`src/rtl/rv_pkg.sv`:
```
// rtl/rv_pkg.sv - shared widths and fetch entry type for the 16-bit RISC pipeline
//
// Purpose: constants and the {pc, instr} entry type shared by the fetch,
//          fetch_queue and decode stages.
// Ports:   none (package).
package rv_pkg;

    localparam int PC_W    = 16;
    localparam int INSTR_W = 16;

    // Sequential step between instruction addresses (16-bit instructions).
    localparam logic [PC_W-1:0] PC_STEP = PC_W'(2);

    typedef struct packed {
        logic [PC_W-1:0]    pc;
        logic [INSTR_W-1:0] instr;
    } fetch_entry_t;

endpackage

```
`src/rtl/fq_storage.sv`:
```
// rtl/fq_storage.sv - DEPTH-entry fetch entry register array, one write port, one async read port
//
// Purpose: entry storage for fetch_queue. No reset; the queue's occupancy
//          counter decides which entries are meaningful.
// Ports:
//   clk    in   rising-edge clock
//   we     in   write enable
//   waddr  in   write index
//   wdata  in   entry to write
//   raddr  in   read index
//   rdata  out  entry at raddr (combinational)
module fq_storage
    import rv_pkg::*;
#(
    parameter int DEPTH = 4,
    parameter int PTR_W = $clog2(DEPTH)
) (
    input  logic              clk,
    input  logic              we,
    input  logic [PTR_W-1:0]  waddr,
    input  fetch_entry_t      wdata,
    input  logic [PTR_W-1:0]  raddr,
    output fetch_entry_t      rdata
);

    fetch_entry_t mem [DEPTH];

    always_ff @(posedge clk) begin
        if (we) begin
            mem[waddr] <= wdata;
        end
    end

    assign rdata = mem[raddr];

endmodule

```
`src/rtl/fetch_queue.sv`:
```
// rtl/fetch_queue.sv - in-order fetch-to-decode instruction queue with flush and pc+2
//
// Purpose: buffers up to DEPTH {pc, instr} pairs between fetch and decode,
//          absorbs decode stalls and discards everything on a redirect flush.
// Ports:
//   clk           in   rising-edge clock
//   rst           in   asynchronous active-low reset
//   in_valid      in   fetch presents a pair
//   in_ready      out  queue accepts the pair this cycle (not full)
//   in_pc         in   address of the fetched instruction
//   in_instr      in   fetched instruction word
//   flush         in   redirect; empties the queue, overrides push/pop
//   out_valid     out  head entry valid
//   out_ready     in   decode consumes the head
//   out_pc        out  head address (0 when empty)
//   out_instr     out  head instruction (0 when empty)
//   out_pc_plus2  out  out_pc + 2, wrapping
//   count         out  occupancy
module fetch_queue #(
    parameter int DEPTH   = 4,
    parameter int PC_W    = rv_pkg::PC_W,
    parameter int INSTR_W = rv_pkg::INSTR_W
) (
    input  logic                     clk,
    input  logic                     rst,
    input  logic                     in_valid,
    output logic                     in_ready,
    input  logic [PC_W-1:0]          in_pc,
    input  logic [INSTR_W-1:0]       in_instr,
    input  logic                     flush,
    output logic                     out_valid,
    input  logic                     out_ready,
    output logic [PC_W-1:0]          out_pc,
    output logic [INSTR_W-1:0]       out_instr,
    output logic [PC_W-1:0]          out_pc_plus2,
    output logic [$clog2(DEPTH):0]   count
);

    import rv_pkg::*;

    localparam int PTR_W = $clog2(DEPTH);
    localparam int CNT_W = PTR_W + 1;
    localparam logic [CNT_W-1:0] FULL = CNT_W'(DEPTH);

    logic [PTR_W-1:0] wr_ptr;
    logic [PTR_W-1:0] rd_ptr;
    logic [CNT_W-1:0] occ;
    logic             push;
    logic             pop;
    fetch_entry_t     wr_entry;
    fetch_entry_t     head;

    // Readiness depends on occupancy only: a full queue never takes a pair
    // even when decode pops in the same cycle.
    assign in_ready  = (occ != FULL);
    assign out_valid = (occ != '0);
    assign push      = in_valid && in_ready;
    assign pop       = out_valid && out_ready;

    // DEPTH is a power of two, so the pointers wrap by natural overflow.
    always_ff @(posedge clk or negedge rst) begin
        if (!rst) begin
            wr_ptr <= '0;
            rd_ptr <= '0;
            occ    <= '0;
        end else if (flush) begin
            wr_ptr <= '0;
            rd_ptr <= '0;
            occ    <= '0;
        end else begin
            if (push) begin
                wr_ptr <= wr_ptr + 1'b1;
            end
            if (pop) begin
                rd_ptr <= rd_ptr + 1'b1;
            end
            if (push && !pop) begin
                occ <= occ + 1'b1;
            end else if (pop && !push) begin
                occ <= occ - 1'b1;
            end
        end
    end

    assign wr_entry.pc    = in_pc;
    assign wr_entry.instr = in_instr;

    fq_storage #(
        .DEPTH (DEPTH),
        .PTR_W (PTR_W)
    ) u_storage (
        .clk   (clk),
        .we    (push && !flush),
        .waddr (wr_ptr),
        .wdata (wr_entry),
        .raddr (rd_ptr),
        .rdata (head)
    );

    // Storage is unreset; mask it while empty so stale entries never show.
    assign out_pc       = out_valid ? head.pc    : '0;
    assign out_instr    = out_valid ? head.instr : '0;
    assign out_pc_plus2 = out_pc + PC_STEP;
    assign count        = occ;

endmodule

```
`config.mk`:
```
export PLATFORM = asap7
export DESIGN_NAME = fetch_queue
export DESIGN_NICKNAME = d
export VERILOG_FILES = /design/src/rtl/rv_pkg.sv /design/src/rtl/fq_storage.sv /design/src/rtl/fetch_queue.sv
export SDC_FILE = /design/constraint.sdc
export NUM_CORES = 1
export LEC_CHECK = 0
export BUFFER_PORTS_ARGS = -buffer_cell BUFx2_ASAP7_75t_R
export CAP_MARGIN = 20
export CORE_ASPECT_RATIO = 0.6
export CORE_UTILIZATION = 41
export CORNER = BC
export DETAILED_ROUTE_END_ITERATION = 7
export GPL_TIMING_DRIVEN = 0
export SYNTH_ARGS = -nofsm -noshare
export SYNTH_HDL_FRONTEND = slang
export SYNTH_HIERARCHICAL = 1
export SYNTH_MINIMUM_KEEP_SIZE = 0
export SYNTH_SLANG_ARGS = --single-unit
export TNS_END_PERCENT = 50
```
`constraint.sdc`:
```
# times in ps, capacitances in fF
create_clock -name clk -period 351 [get_ports clk]
set_clock_uncertainty 10 [all_clocks]
set_input_delay 35.1 -clock clk [delete_from_list [all_inputs] [get_ports clk]]
set_output_delay 35.1 -clock clk [all_outputs]
set_load 0.5 [all_outputs]
```
==> metrics.md, run 1 <==
| Metric | Value |
|---|---|
| Row Count | 45 |
| Buffers added on ports | 88 |
| Total routing usage reported by global routing | 0.0982 |
| Sequential Area | 40.0 µm² |
| Final antenna diode count | 0 |
| Switch Pwr | 644 µW |
| Largest fanout on the critical path | 6 |
| Post-synthesis sequential element count | 135 |
| Via density per instance | 7.02 |
| Total clock buffers created by CTS | 17 |
| Placed wire-length estimate | 1740 µm |
| Achievable Freq | 2730 MHz |
| Count of unresolved DRC violations after routing | 0 |
| Die width | 22.4 µm |
| Combinational Power Share | 0.282 |
| Final layout net count | 1087 |
| Skew-Pair Late Insertion Delay | 62 ps |
| Clock tree buffer depth | 2 |
| Peak VDD IR | 7.00 mV |
| Seq pwr share | 0.397 |
| Yosys warns | 33 |
| Clock network fraction of total power | 0.321 |
| Wire length per cell after detailed routing | 2.24 µm |
| Synth-to-layout area growth | 23.9% |
| Time the worst path needs with I/O delays and setup | 366 ps |
| Number of DRC violations after detailed-routing iteration 0 | 192 |
| Worst Max-Slew Pin Slew | 48.7 ps |
| Final hold violation count | 0 |
| Via count of the first global-routing pass | 7214 |
| Mapped Avg Cell Area | 0.122 µm² |
| Slack of the worst reg-to-reg path | 102 ps |
| I/O Pins | 90 |
| Setup repair after global routing missed its margin | yes |
| Distinct cell type count of the synthesized netlist | 32 |
| Global-route wire length before repair | 3930 µm |
| Starting utilization of the core area | 0.415 |
| Violated checks | setup timing |
| Clock tree from TritonCTS | built |
| Total length of routed wires | 2580 µm |
| Crit path capture type | output port |
| Placed Cells | 1027 |
| Largest net degree at the start of global routing | 17 |
| Power density over the cells | 19500 nW/µm² |
| Die area | 320 µm² |
| H-tree depth reported by CTS | 4 |
| Antenna violation net count after detailed routing | 0 |
| Final count of pins violating max slew | 0 |
| Setup WS post-layout | -14.9 ps |
| Hold WS | 3.15 ps |
| Path type of the worst setup path | register to output port |
| Filler-free cell count of the finished design | 1153 |
| Final Cycle Share | 1.04 |
| Relative slew slack | 0.848 |
| Placement-stage cell area | 112 µm² |
| Post-Synthesis Cells | 843 |
| Number of inserted filler cells in the final layout | 1375 |
| Pre-antenna DRT Iters | 4 |
| Seq/Total Area, Yosys | 0.390 |
| Fraction of final layout cells sized beyond drive strength 1 | 0.471 |
| Outcome | complete, but fails checks |
| Footprint of the multi-input gates | 51.2 µm² |
| Root Driver | BUFx4_ASAP7_75t_R |
| # Max-Cap Violations | 0 |
| Data required time at the worst endpoint | 306 ps |
| GRT Residual Overflow | 0 |
| Number of sinks handled by clock tree synthesis | 135 |
| Netlist Area Pre-Place | 103 µm² |
| Arrival time at the worst endpoint | 321 ps |
| Height of the die | 14.3 µm |
| Path class of the lowest-slack min-delay path | input port to register |
| Global placer's final weighted congestion | 0.562 |
| Startpoint type of the worst setup path | register |
| Clock edge transition at the registers on the reported setup and hold paths | 12 ps |
| Switching fraction of total power | 0.260 |
| Std-Cell Core Area | 247 µm² |
| Vias post-DR | 8099 |
| Internal power | 1.83 mW |
| Static power due to leakage | 84.8 nW |
| Final setup violation count | 10 |
| Cell area after layout | 127 µm² |
-- layout make-up --
class | instances | share of cell area
multi-input combinational | 520 | 0.403
sequential | 135 | 0.315
timing repair buffer | 183 | 0.108
buffer | 73 | 0.0577
clock buffer | 28 | 0.0516
inverter | 113 | 0.0395
tap | 90 | 0.0206
clock inverter | 4 | 0.00252
tie | 7 | 0.00241
-- metal layers --
metal	wire, µm	vias up	GRT usage
M7	0	-	0
M6	0	0	0
M5	58	0	0.0203
M4	249	65	0.0343
M3	1040	468	0.159
M2	1230	4345	0.270
M1	-	3221	-
-- power by group through the flow --
stage / combinational, mW / clock [mW] / sequential (mW)
2_1_floorplan: 0.545 / 0 / 0.994
3_3_place_gp: 0.652 / 0 / 1.00
3_5_place_dp: 0.653 / 0 / 1.00
4_1_cts: 0.693 / 0.800 / 0.984
5_1_grt: 0.731 / 0.819 / 0.993
6_report: 0.697 / 0.796 / 0.984
-- sequential cells by signal, summed over array words and instances, names as in the netlist --
signal / flops
u_storage/mem: 128
count: 3
rd_ptr: 2
wr_ptr: 2
-- cells in the mapped netlist --
cell type	n	area (µm²)
NAND3x2_ASAP7_75t_R	1	0.292
AOI21x1_ASAP7_75t_R	3	0.350
XOR2x2_ASAP7_75t_R	5	0.802
OA211x2_ASAP7_75t_R	32	3.73
NOR3x1_ASAP7_75t_R	1	0.160
DFFHQNx1_ASAP7_75t_R	128	37.3
NOR2x1_ASAP7_75t_R	34	2.97
BUFx6f_ASAP7_75t_R	7	1.02
AO21x2_ASAP7_75t_R	20	2.04
AND2x2_ASAP7_75t_R	38	3.32
DFFASRHQNx1_ASAP7_75t_R	7	2.65
BUFx12f_ASAP7_75t_R	3	0.787
BUFx3_ASAP7_75t_R	17	1.49
AND4x2_ASAP7_75t_R	1	0.117
AND3x1_ASAP7_75t_R	16	1.40
OAI21x1_ASAP7_75t_R	2	0.233
OR3x1_ASAP7_75t_R	37	3.24
OA21x2_ASAP7_75t_R	98	10.0
INVx2_ASAP7_75t_R	2	0.117
NAND2x1_ASAP7_75t_R	70	6.12
XOR2x1_ASAP7_75t_R	6	1.05
BUFx2_ASAP7_75t_R	46	3.35
AND4x1_ASAP7_75t_R	39	3.98
TIEHIx1_ASAP7_75t_R	1	0.0437
AND5x1_ASAP7_75t_R	1	0.117
INVx1_ASAP7_75t_R	111	4.86
AOI22x1_ASAP7_75t_R	1	0.146
OR2x2_ASAP7_75t_R	1	0.0875
AO21x1_ASAP7_75t_R	79	6.91
XNOR2x2_ASAP7_75t_R	3	0.481
OR4x1_ASAP7_75t_R	32	3.27
BUFx4f_ASAP7_75t_R	1	0.117
-- worst max-delay path, cell delays in order (launching register included) --
cell and delay, ps:
DFFASRHQNx1_ASAP7_75t_R 45, INVx2_ASAP7_75t_R 10, BUFx6f_ASAP7_75t_R 16, BUFx12f_ASAP7_75t_R 17, NAND2x1_ASAP7_75t_R 7, OA211x2_ASAP7_75t_R 20
AO21x2_ASAP7_75t_R 13, AND4x1_ASAP7_75t_R 27, AND3x4_ASAP7_75t_R 25, BUFx6f_ASAP7_75t_R 15, AND4x1_ASAP7_75t_R 26, XOR2x1_ASAP7_75t_R 16
BUFx3_ASAP7_75t_R 13
-- through the flow --
step / utilization / TNS, ps / setup WS [ps] / power (mW)
2_1_floorplan: - / 0 / 45.8 / 1.54
3_3_place_gp: 0.452 / 0 / 1.71 / 1.65
3_5_place_dp: 0.452 / 0 / 0.812 / 1.65
4_1_cts: 0.511 / -93.0 / -14.0 / 2.48
5_1_grt: 0.514 / -209 / -25.7 / 2.54
6_report: 0.514 / -102 / -14.9 / 2.48
-- path summary, 6_finish.rpt --
kind | from | end | cells past startpoint
hold / removal | in_instr[5] | u_storage/mem[2][5] | 4
setup reg to reg | count[0] | u_storage/mem[1][16] | 9
min in group asynchronous | rst | wr_ptr[0] | 5
hold reg to reg | u_storage/mem[1][8] | u_storage/mem[1][8] | 2
setup / recovery | rd_ptr[1] | out_pc_plus2[13] | 12
max in group asynchronous | rst | count[1] | 5
-- placed cells by master (no fill, tap or decap) --
cell / n
AOI21x1_ASAP7_75t_R: 3
INVx2_ASAP7_75t_R: 5
NAND2x1_ASAP7_75t_R: 69
BUFx4_ASAP7_75t_R: 1
INVx3_ASAP7_75t_R: 3
OR2x2_ASAP7_75t_R: 1
NAND3x2_ASAP7_75t_R: 1
XOR2x1_ASAP7_75t_R: 6
DFFASRHQNx1_ASAP7_75t_R: 7
BUFx2_ASAP7_75t_R: 204
OA21x2_ASAP7_75t_R: 98
AND3x1_ASAP7_75t_R: 14
BUFx6f_ASAP7_75t_R: 13
AND3x4_ASAP7_75t_R: 2
INVx1_ASAP7_75t_R: 108
AO21x1_ASAP7_75t_R: 73
BUFx10_ASAP7_75t_R: 16
AND2x2_ASAP7_75t_R: 38
OA211x2_ASAP7_75t_R: 32
BUFx4f_ASAP7_75t_R: 3
BUFx12f_ASAP7_75t_R: 5
AND4x2_ASAP7_75t_R: 1
TIEHIx1_ASAP7_75t_R: 7
XOR2x2_ASAP7_75t_R: 5
AND4x1_ASAP7_75t_R: 39
DFFHQNx1_ASAP7_75t_R: 128
BUFx12_ASAP7_75t_R: 3
NOR3x1_ASAP7_75t_R: 1
AOI22x1_ASAP7_75t_R: 1
INVx5_ASAP7_75t_R: 1
BUFx3_ASAP7_75t_R: 34
OAI21x1_ASAP7_75t_R: 2
AND5x1_ASAP7_75t_R: 1
XNOR2x2_ASAP7_75t_R: 3
NAND2x2_ASAP7_75t_R: 1
OR4x1_ASAP7_75t_R: 32
AO21x2_ASAP7_75t_R: 26
BUFx24_ASAP7_75t_R: 5
OR3x1_ASAP7_75t_R: 37
NOR2x1_ASAP7_75t_R: 34
-- repair_timing --
action,in CTS,in global routing
hold buffers,76,3
setup endpoints to repair,12,10
setup buffers,12,3
hold endpoints to repair,132,3
gates resized for setup,34,4
cloned,1,0
pin swaps,8,7
-- kinds of logic (layout without fill, tap and decap cells) --
group | after synthesis | after routing | synth area share
DFF | 135 | 135 | 0.390
and+or+nand+nor | 271 | 271 | 0.244
AOI/OAI and AO/OA | 235 | 235 | 0.228
buffers and inverters | 187 | 401 | 0.114
other | 1 | 7 | 0.000426
xor gates and xnor gates | 14 | 14 | 0.0227
(Power assumes the default switching activity.)
==> inputs of run 2 (changes only) <==
Settings changed: SETUP_SLACK_MARGIN set to 40.0.
==> metrics.md, run 2 (synthesis gave the netlist of run 1 again) <==
| Metric | Value |
|---|---|
| Clock edge transition at the registers on the reported setup and hold paths | 11 ps (about the same) |
| Final setup violation count | 10 (unchanged) |
| Power density over the cells | 19400 nW/µm² (-0.24%) |
| Skew-Pair Late Insertion Delay | 62 ps (about the same) |
| Buffers added on ports | 88 (unchanged) |
| Height of the die | 14.3 µm (unchanged) |
| Via count of the first global-routing pass | 7222 (+0.11%) |
| Total clock buffers created by CTS | 17 (unchanged) |
| Total routing usage reported by global routing | 0.0986 (+0.000343) |
| Achievable Freq | 2730 MHz (about the same) |
| Wire length per cell after detailed routing | 2.26 µm (+1.3%) |
| Worst Max-Slew Pin Slew | 49.0 ps (+0.274 ps) |
| Final layout net count | 1093 (+0.55%) |
| Std-Cell Core Area | 247 µm² (unchanged) |
| # Max-Cap Violations | 0 (unchanged) |
| Final sum of negative setup slack | -95.4 ps (+6.25 ps) |
| GRT Residual Overflow | 0 (unchanged) |
| Final count of pins violating max slew | 0 (unchanged) |
| Placed wire-length estimate | 1740 µm (unchanged) |
| Count of unresolved DRC violations after routing | 0 (unchanged) |
| Clock tree from TritonCTS | built |
| Path class of the lowest-slack min-delay path | input port to register |
| Path type of the worst setup path | register to output port |
| Register with the most flip-flops | u_storage/mem |
| Commonest non-fill, non-tap cell in the layout | BUFx2_ASAP7_75t_R |
| Largest fanout on the critical path | 6 (unchanged) |
| Outcome | complete, but fails checks |
| Global placer's final weighted congestion | 0.562 (unchanged) |
| Relative slew slack | 0.847 (-0.000855) |
| Pre-antenna DRT Iters | 4 (unchanged) |
| Die width | 22.4 µm (unchanged) |
| H-tree depth reported by CTS | 4 (unchanged) |
| Violated checks | setup timing |
| Starting utilization of the core area | 0.415 (unchanged) |
| Total length of routed wires | 2620 µm (+1.8%) |
| Startpoint type of the worst setup path | register |
| Final hold violation count | 0 (unchanged) |
| Final Cycle Share | 1.04 (about the same) |
| Static power due to leakage | 86.2 nW (+1.7%) |
| Number of flip-flops under the largest register name | 128 (unchanged) |
| Arrival time at the worst endpoint | 321 ps (about the same) |
| Root Driver | BUFx4_ASAP7_75t_R |
| Vias post-DR | 8221 (+1.5%) |
| Number of sinks handled by clock tree synthesis | 135 (unchanged) |
| Hold WS | 3.27 ps (+0.115 ps) |
| Via density per instance | 7.09 (+0.98%) |
| Number of DRC violations after detailed-routing iteration 0 | 170 (-11%) |
| I/O Pins | 90 (unchanged) |
| Time the worst path needs with I/O delays and setup | 366 ps (+0.256 ps) |
| Setup WS post-layout | -15.2 ps (-0.256 ps) |
| Antenna violation net count after detailed routing | 0 (unchanged) |
| Final antenna diode count | 0 (unchanged) |
| Number of inserted filler cells in the final layout | 1366 (-0.65%) |
| Fraction of final layout cells sized beyond drive strength 1 | 0.476 (+0.00484) |
| Placement-stage worst setup slack | 0.812 ps (unchanged) |
| Data required time at the worst endpoint | 306 ps (about the same) |
| Setup repair after global routing missed its margin | yes |
| Crit path capture type | output port |
| Most used cells in the layout excluding fill and tap cells | BUFx2_ASAP7_75t_R (199), DFFHQNx1_ASAP7_75t_R (128), INVx1_ASAP7_75t_R (108) |
| Largest net degree at the start of global routing | 17 (unchanged) |
| Global-route wire length before repair | 3940 µm (+0.33%) |
| Synth-to-layout area growth | 25.1% |
| Peak VDD IR | 7.01 mV (+0.11%) |
| Die area | 320 µm² (unchanged) |
| Row Count | 45 (unchanged) |
| Clock tree buffer depth | 2 (unchanged) |
==> run 2: cell types whose count changed in the layout (fill, tap and decap cells not counted), sizes merged <==
cell | previous run | this run
BUF | 284 | 289
NAND3 | 1 | 2
==> run 2: stage by stage <==
| stage | utilization | cells | total power, mW | area (µm²) |
|---|---|---|---|---|
| after detailed placement | 0.452 | 1027 | 1.65 | 112 |
| final | 0.519 | 1159 | 2.49 | 128 |
| after global routing | 0.519 | 1159 | 2.56 | 128 |
| after floorplan | - | 849 | 1.54 | 103 |
| after global placement | 0.452 | 1027 | 1.65 | 112 |
| after CTS | 0.513 | 1150 | 2.48 | 127 |
==> run 2: layout make-up <==
| type | instances | area [µm²] | area share |
|---|---|---|---|
| plain buffers | 74 | 7.79 | 0.0607 |
| clock buffers | 28 | 6.56 | 0.0511 |
| clock inverters | 4 | 0.321 | 0.00250 |
| inverters | 113 | 5.02 | 0.0391 |
| multi-input cells | 521 | 51.6 | 0.402 |
| flip-flops and latches | 135 | 40.0 | 0.311 |
| well taps | 90 | 2.62 | 0.0204 |
| tie cells | 7 | 0.306 | 0.00239 |
| repair buffers | 187 | 14.2 | 0.111 |
==> run 2: where the power goes <==
part	total [mW]	internal, mW	switching [mW]
logic	0.716	0.420	0.296
clock network	0.795	0.538	0.257
registers	0.984	0.886	0.0974
==> run 2: final timing paths <==
path                                       from              endpoint  slack (ps)  cells after the start
min in group asynchronous                   rst             wr_ptr[0]           4                      5
max                                   rd_ptr[1]      out_pc_plus2[13]         -15                     12
max in group asynchronous                   rst             rd_ptr[0]         311                      5
min reg2reg                u_storage/mem[1][29]  u_storage/mem[1][29]          36                      2
max reg2reg                            count[0]  u_storage/mem[1][21]          98                      9
min                                in_instr[14]  u_storage/mem[2][14]           3                      4
==> run 2: timing repair <==
item / CTS / global route
resized for setup: 40 / 16
endpoints found under the setup margin: 29 / 40
endpoints found under the hold margin: 132 / 3
cloned: 1 / 1
setup buffers: 14 / 5
pin swaps: 12 / 9
hold buffers: 76 / 3
==> run 2: per-layer routing <==
layer / global-route usage / wire length [µm] / up-vias
M7: 0 / 0 / -
M6: 0 / 0 / 0
M5: 0.0203 / 59 / 0
M4: 0.0325 / 262 / 69
M3: 0.161 / 1050 / 540
M2: 0.272 / 1260 / 4379
M1: - / - / 3233
==> run 2: critical path, stage by stage (launching register included) <==
cell,delay (ps)
DFFASRHQNx1_ASAP7_75t_R,45
INVx2_ASAP7_75t_R,10
BUFx6f_ASAP7_75t_R,16
BUFx12f_ASAP7_75t_R,17
NAND2x2_ASAP7_75t_R,7
OA211x2_ASAP7_75t_R,20
AO21x1_ASAP7_75t_R,14
AND4x1_ASAP7_75t_R,27
AND3x4_ASAP7_75t_R,25
BUFx6f_ASAP7_75t_R,16
AND4x1_ASAP7_75t_R,26
XOR2x1_ASAP7_75t_R,16
BUFx3_ASAP7_75t_R,13
==> inputs of run 3 (changes only) <==
Settings changed: HOLD_SLACK_MARGIN set to 10.0.
==> metrics.md, run 3 (synthesis gave the netlist of run 1 again) <==
| Metric | Value |
|---|---|
| Outcome | complete, but fails checks |
| Violated checks | setup timing |
| Die width | 22.4 µm (unchanged) |
| Clock tree from TritonCTS | built |
| Root Driver | BUFx4_ASAP7_75t_R |
| Number of inserted filler cells in the final layout | 1385 (+1.4%) |
| H-tree depth reported by CTS | 4 (unchanged) |
| Largest net degree at the start of global routing | 17 (unchanged) |
| WL M2 | 1260 µm (+0.40%) |
| Number of sinks handled by clock tree synthesis | 135 (unchanged) |
| Number of flip-flops under the largest register name | 128 (unchanged) |
| Placement-stage cell area | 112 µm² (unchanged) |
| Final setup violation count | 10 (unchanged) |
| Post-route total power | 2.55 mW (+2.2%) |
| Final count of pins violating max slew | 0 (unchanged) |
| Count of unresolved DRC violations after routing | 0 (unchanged) |
| Clock edge transition at the registers on the reported setup and hold paths | 12 ps (about the same) |
| Global placer's final weighted congestion | 0.562 (unchanged) |
| Std-Cell Core Area | 247 µm² (unchanged) |
| Arrival time at the worst endpoint | 320 ps (about the same) |
| Synth-to-layout area growth | 29.0% |
| Most used cells in the layout excluding fill and tap cells | BUFx2_ASAP7_75t_R (254), DFFHQNx1_ASAP7_75t_R (128), INVx1_ASAP7_75t_R (108) |
| # Max-Cap Violations | 0 (unchanged) |
| Final hold violation count | 0 (unchanged) |
| Achievable Freq | 2740 MHz (+0.30%) |
| Sum of M4 wire segment lengths after detailed routing | 274 µm (+4.6%) |
| I/O Pins | 90 (unchanged) |
| Relative slew slack | 0.849 (+0.00217) |
| Die area | 320 µm² (unchanged) |
| Clock tree buffer depth | 2 (unchanged) |
| Height of the die | 14.3 µm (unchanged) |
| Total routing usage reported by global routing | 0.101 (+0.00202) |
| Peak VDD IR | 7.05 mV (+0.56%) |
| Setup repair after global routing missed its margin | yes |
| Final antenna diode count | 0 (unchanged) |
| Total clock buffers created by CTS | 17 (unchanged) |
| Buffers added on ports | 88 (unchanged) |
| Pre-antenna DRT Iters | 4 (unchanged) |
| Setup WS post-layout | -14.1 ps (+1.09 ps) |
| Path class of the lowest-slack min-delay path | input port to register |
| Global-route wire length before repair | 4030 µm (+2.1%) |
| Number of DRC violations after detailed-routing iteration 0 | 188 (+11%) |
| Commonest non-fill, non-tap cell in the layout | BUFx2_ASAP7_75t_R |
| Vias post-DR | 8471 (+3.0%) |
| Antenna violation net count after detailed routing | 0 (unchanged) |
| M3 WL post-DR | 1100 µm (+5.1%) |
| Starting utilization of the core area | 0.415 (unchanged) |
| Data required time at the worst endpoint | 306 ps (about the same) |
| Startpoint type of the worst setup path | register |
| Via count of the first global-routing pass | 7473 (+3.5%) |
| Final Cycle Share | 1.04 (-0.00311) |
| Static power due to leakage | 89.1 nW (+3.4%) |
| Path type of the worst setup path | register to output port |
| Final core area utilization | 0.535 (+0.0162) |
| Uppermost routed layer | M5 |
| Time the worst path needs with I/O delays and setup | 365 ps (-1.09 ps) |
| Worst Max-Slew Pin Slew | 48.3 ps (-0.695 ps) |
| Register with the most flip-flops | u_storage/mem |
| Cell area after layout | 132 µm² (+3.1%) |
| GRT Residual Overflow | 0 (unchanged) |
| Placement-stage worst setup slack | 0.812 ps (unchanged) |
| Placed wire-length estimate | 1740 µm (unchanged) |
| Wire length per cell after detailed routing | 2.22 µm (-2.0%) |
| Via density per instance | 6.98 (-1.6%) |
| Power density over the cells | 19300 nW/µm² (-0.86%) |
| Skew-Pair Late Insertion Delay | 62 ps (about the same) |
| Crit path capture type | output port |
| Total length of routed wires | 2690 µm (+2.6%) |
| Largest fanout on the critical path | 6 (unchanged) |
| Final layout net count | 1148 (+5.0%) |
| Fraction of final layout cells sized beyond drive strength 1 | 0.502 (+0.0256) |
| Row Count | 45 (unchanged) |
[run 3: cell type report]
class	count	area, µm²	share of cell area
clock inverters	4	0.321	0.00242
clock buffers	28	6.56	0.0496
tie cells	7	0.306	0.00231
plain buffers	74	7.79	0.0588
well taps	90	2.62	0.0198
flip-flops and latches	135	40.0	0.302
repair buffers	242	18.2	0.138
inverters	113	5.02	0.0379
multi-input cells	521	51.6	0.390
[run 3: where the power goes]
group	internal, mW	switching (mW)	leakage [nW]
sequential	0.886	0.0976	19.6
clock	0.538	0.257	6.62
combinational	0.460	0.311	62.9
[run 3: routing by layer]
metal / up-vias / GRT usage
M7: - / 0
M6: 0 / 0
M5: 0 / 0.0198
M4: 70 / 0.0343
M3: 516 / 0.167
M2: 4542 / 0.274
M1: 3343 / -
[run 3: path summary, 6_finish.rpt]
| kind | cells after the start | to | from | slack, ps |
|---|---|---|---|---|
| worst max-delay path | 12 | out_pc_plus2[13] | rd_ptr[1] | -14 |
| worst min-delay path | 4 | u_storage/mem[0][25] | in_pc[9] | 13 |
| worst max register to register | 11 | u_storage/mem[3][15] | count[0] | 90 |
| worst min register to register | 2 | u_storage/mem[1][8] | u_storage/mem[1][8] | 36 |
| max in group asynchronous | 6 | count[1] | rst | 299 |
| min in group asynchronous | 6 | wr_ptr[0] | rst | 15 |
[run 3: what timing repair did]
| action | in CTS | in global routing |
|---|---|---|
| hold endpoints to repair | 142 | 0 |
| gates resized for setup | 40 | 16 |
| setup endpoints to repair | 29 | 40 |
| hold buffers | 134 | 0 |
| setup buffers | 14 | 5 |
| pin swaps | 12 | 9 |
| gates cloned | 1 | 1 |
[run 3: through the flow]
step	TNS (ps)	instances	hold slack, ps
2_1_floorplan	0	849	8.20
3_3_place_gp	0	1027	30.3
3_5_place_dp	0	1027	30.3
4_1_cts	-87.7	1208	10.3
5_1_grt	-193	1214	10.5
6_report	-83.1	1214	13.1
[run 3: worst max-delay path: stages (launching register included)]
cell and delay, ps:
DFFASRHQNx1_ASAP7_75t_R 45, INVx2_ASAP7_75t_R 10, BUFx6f_ASAP7_75t_R 16, BUFx12f_ASAP7_75t_R 16
NAND2x2_ASAP7_75t_R 7, OA211x2_ASAP7_75t_R 20, AO21x1_ASAP7_75t_R 14, AND4x1_ASAP7_75t_R 27
AND3x4_ASAP7_75t_R 24, BUFx6f_ASAP7_75t_R 16, AND4x1_ASAP7_75t_R 26, XOR2x1_ASAP7_75t_R 16
BUFx3_ASAP7_75t_R 13
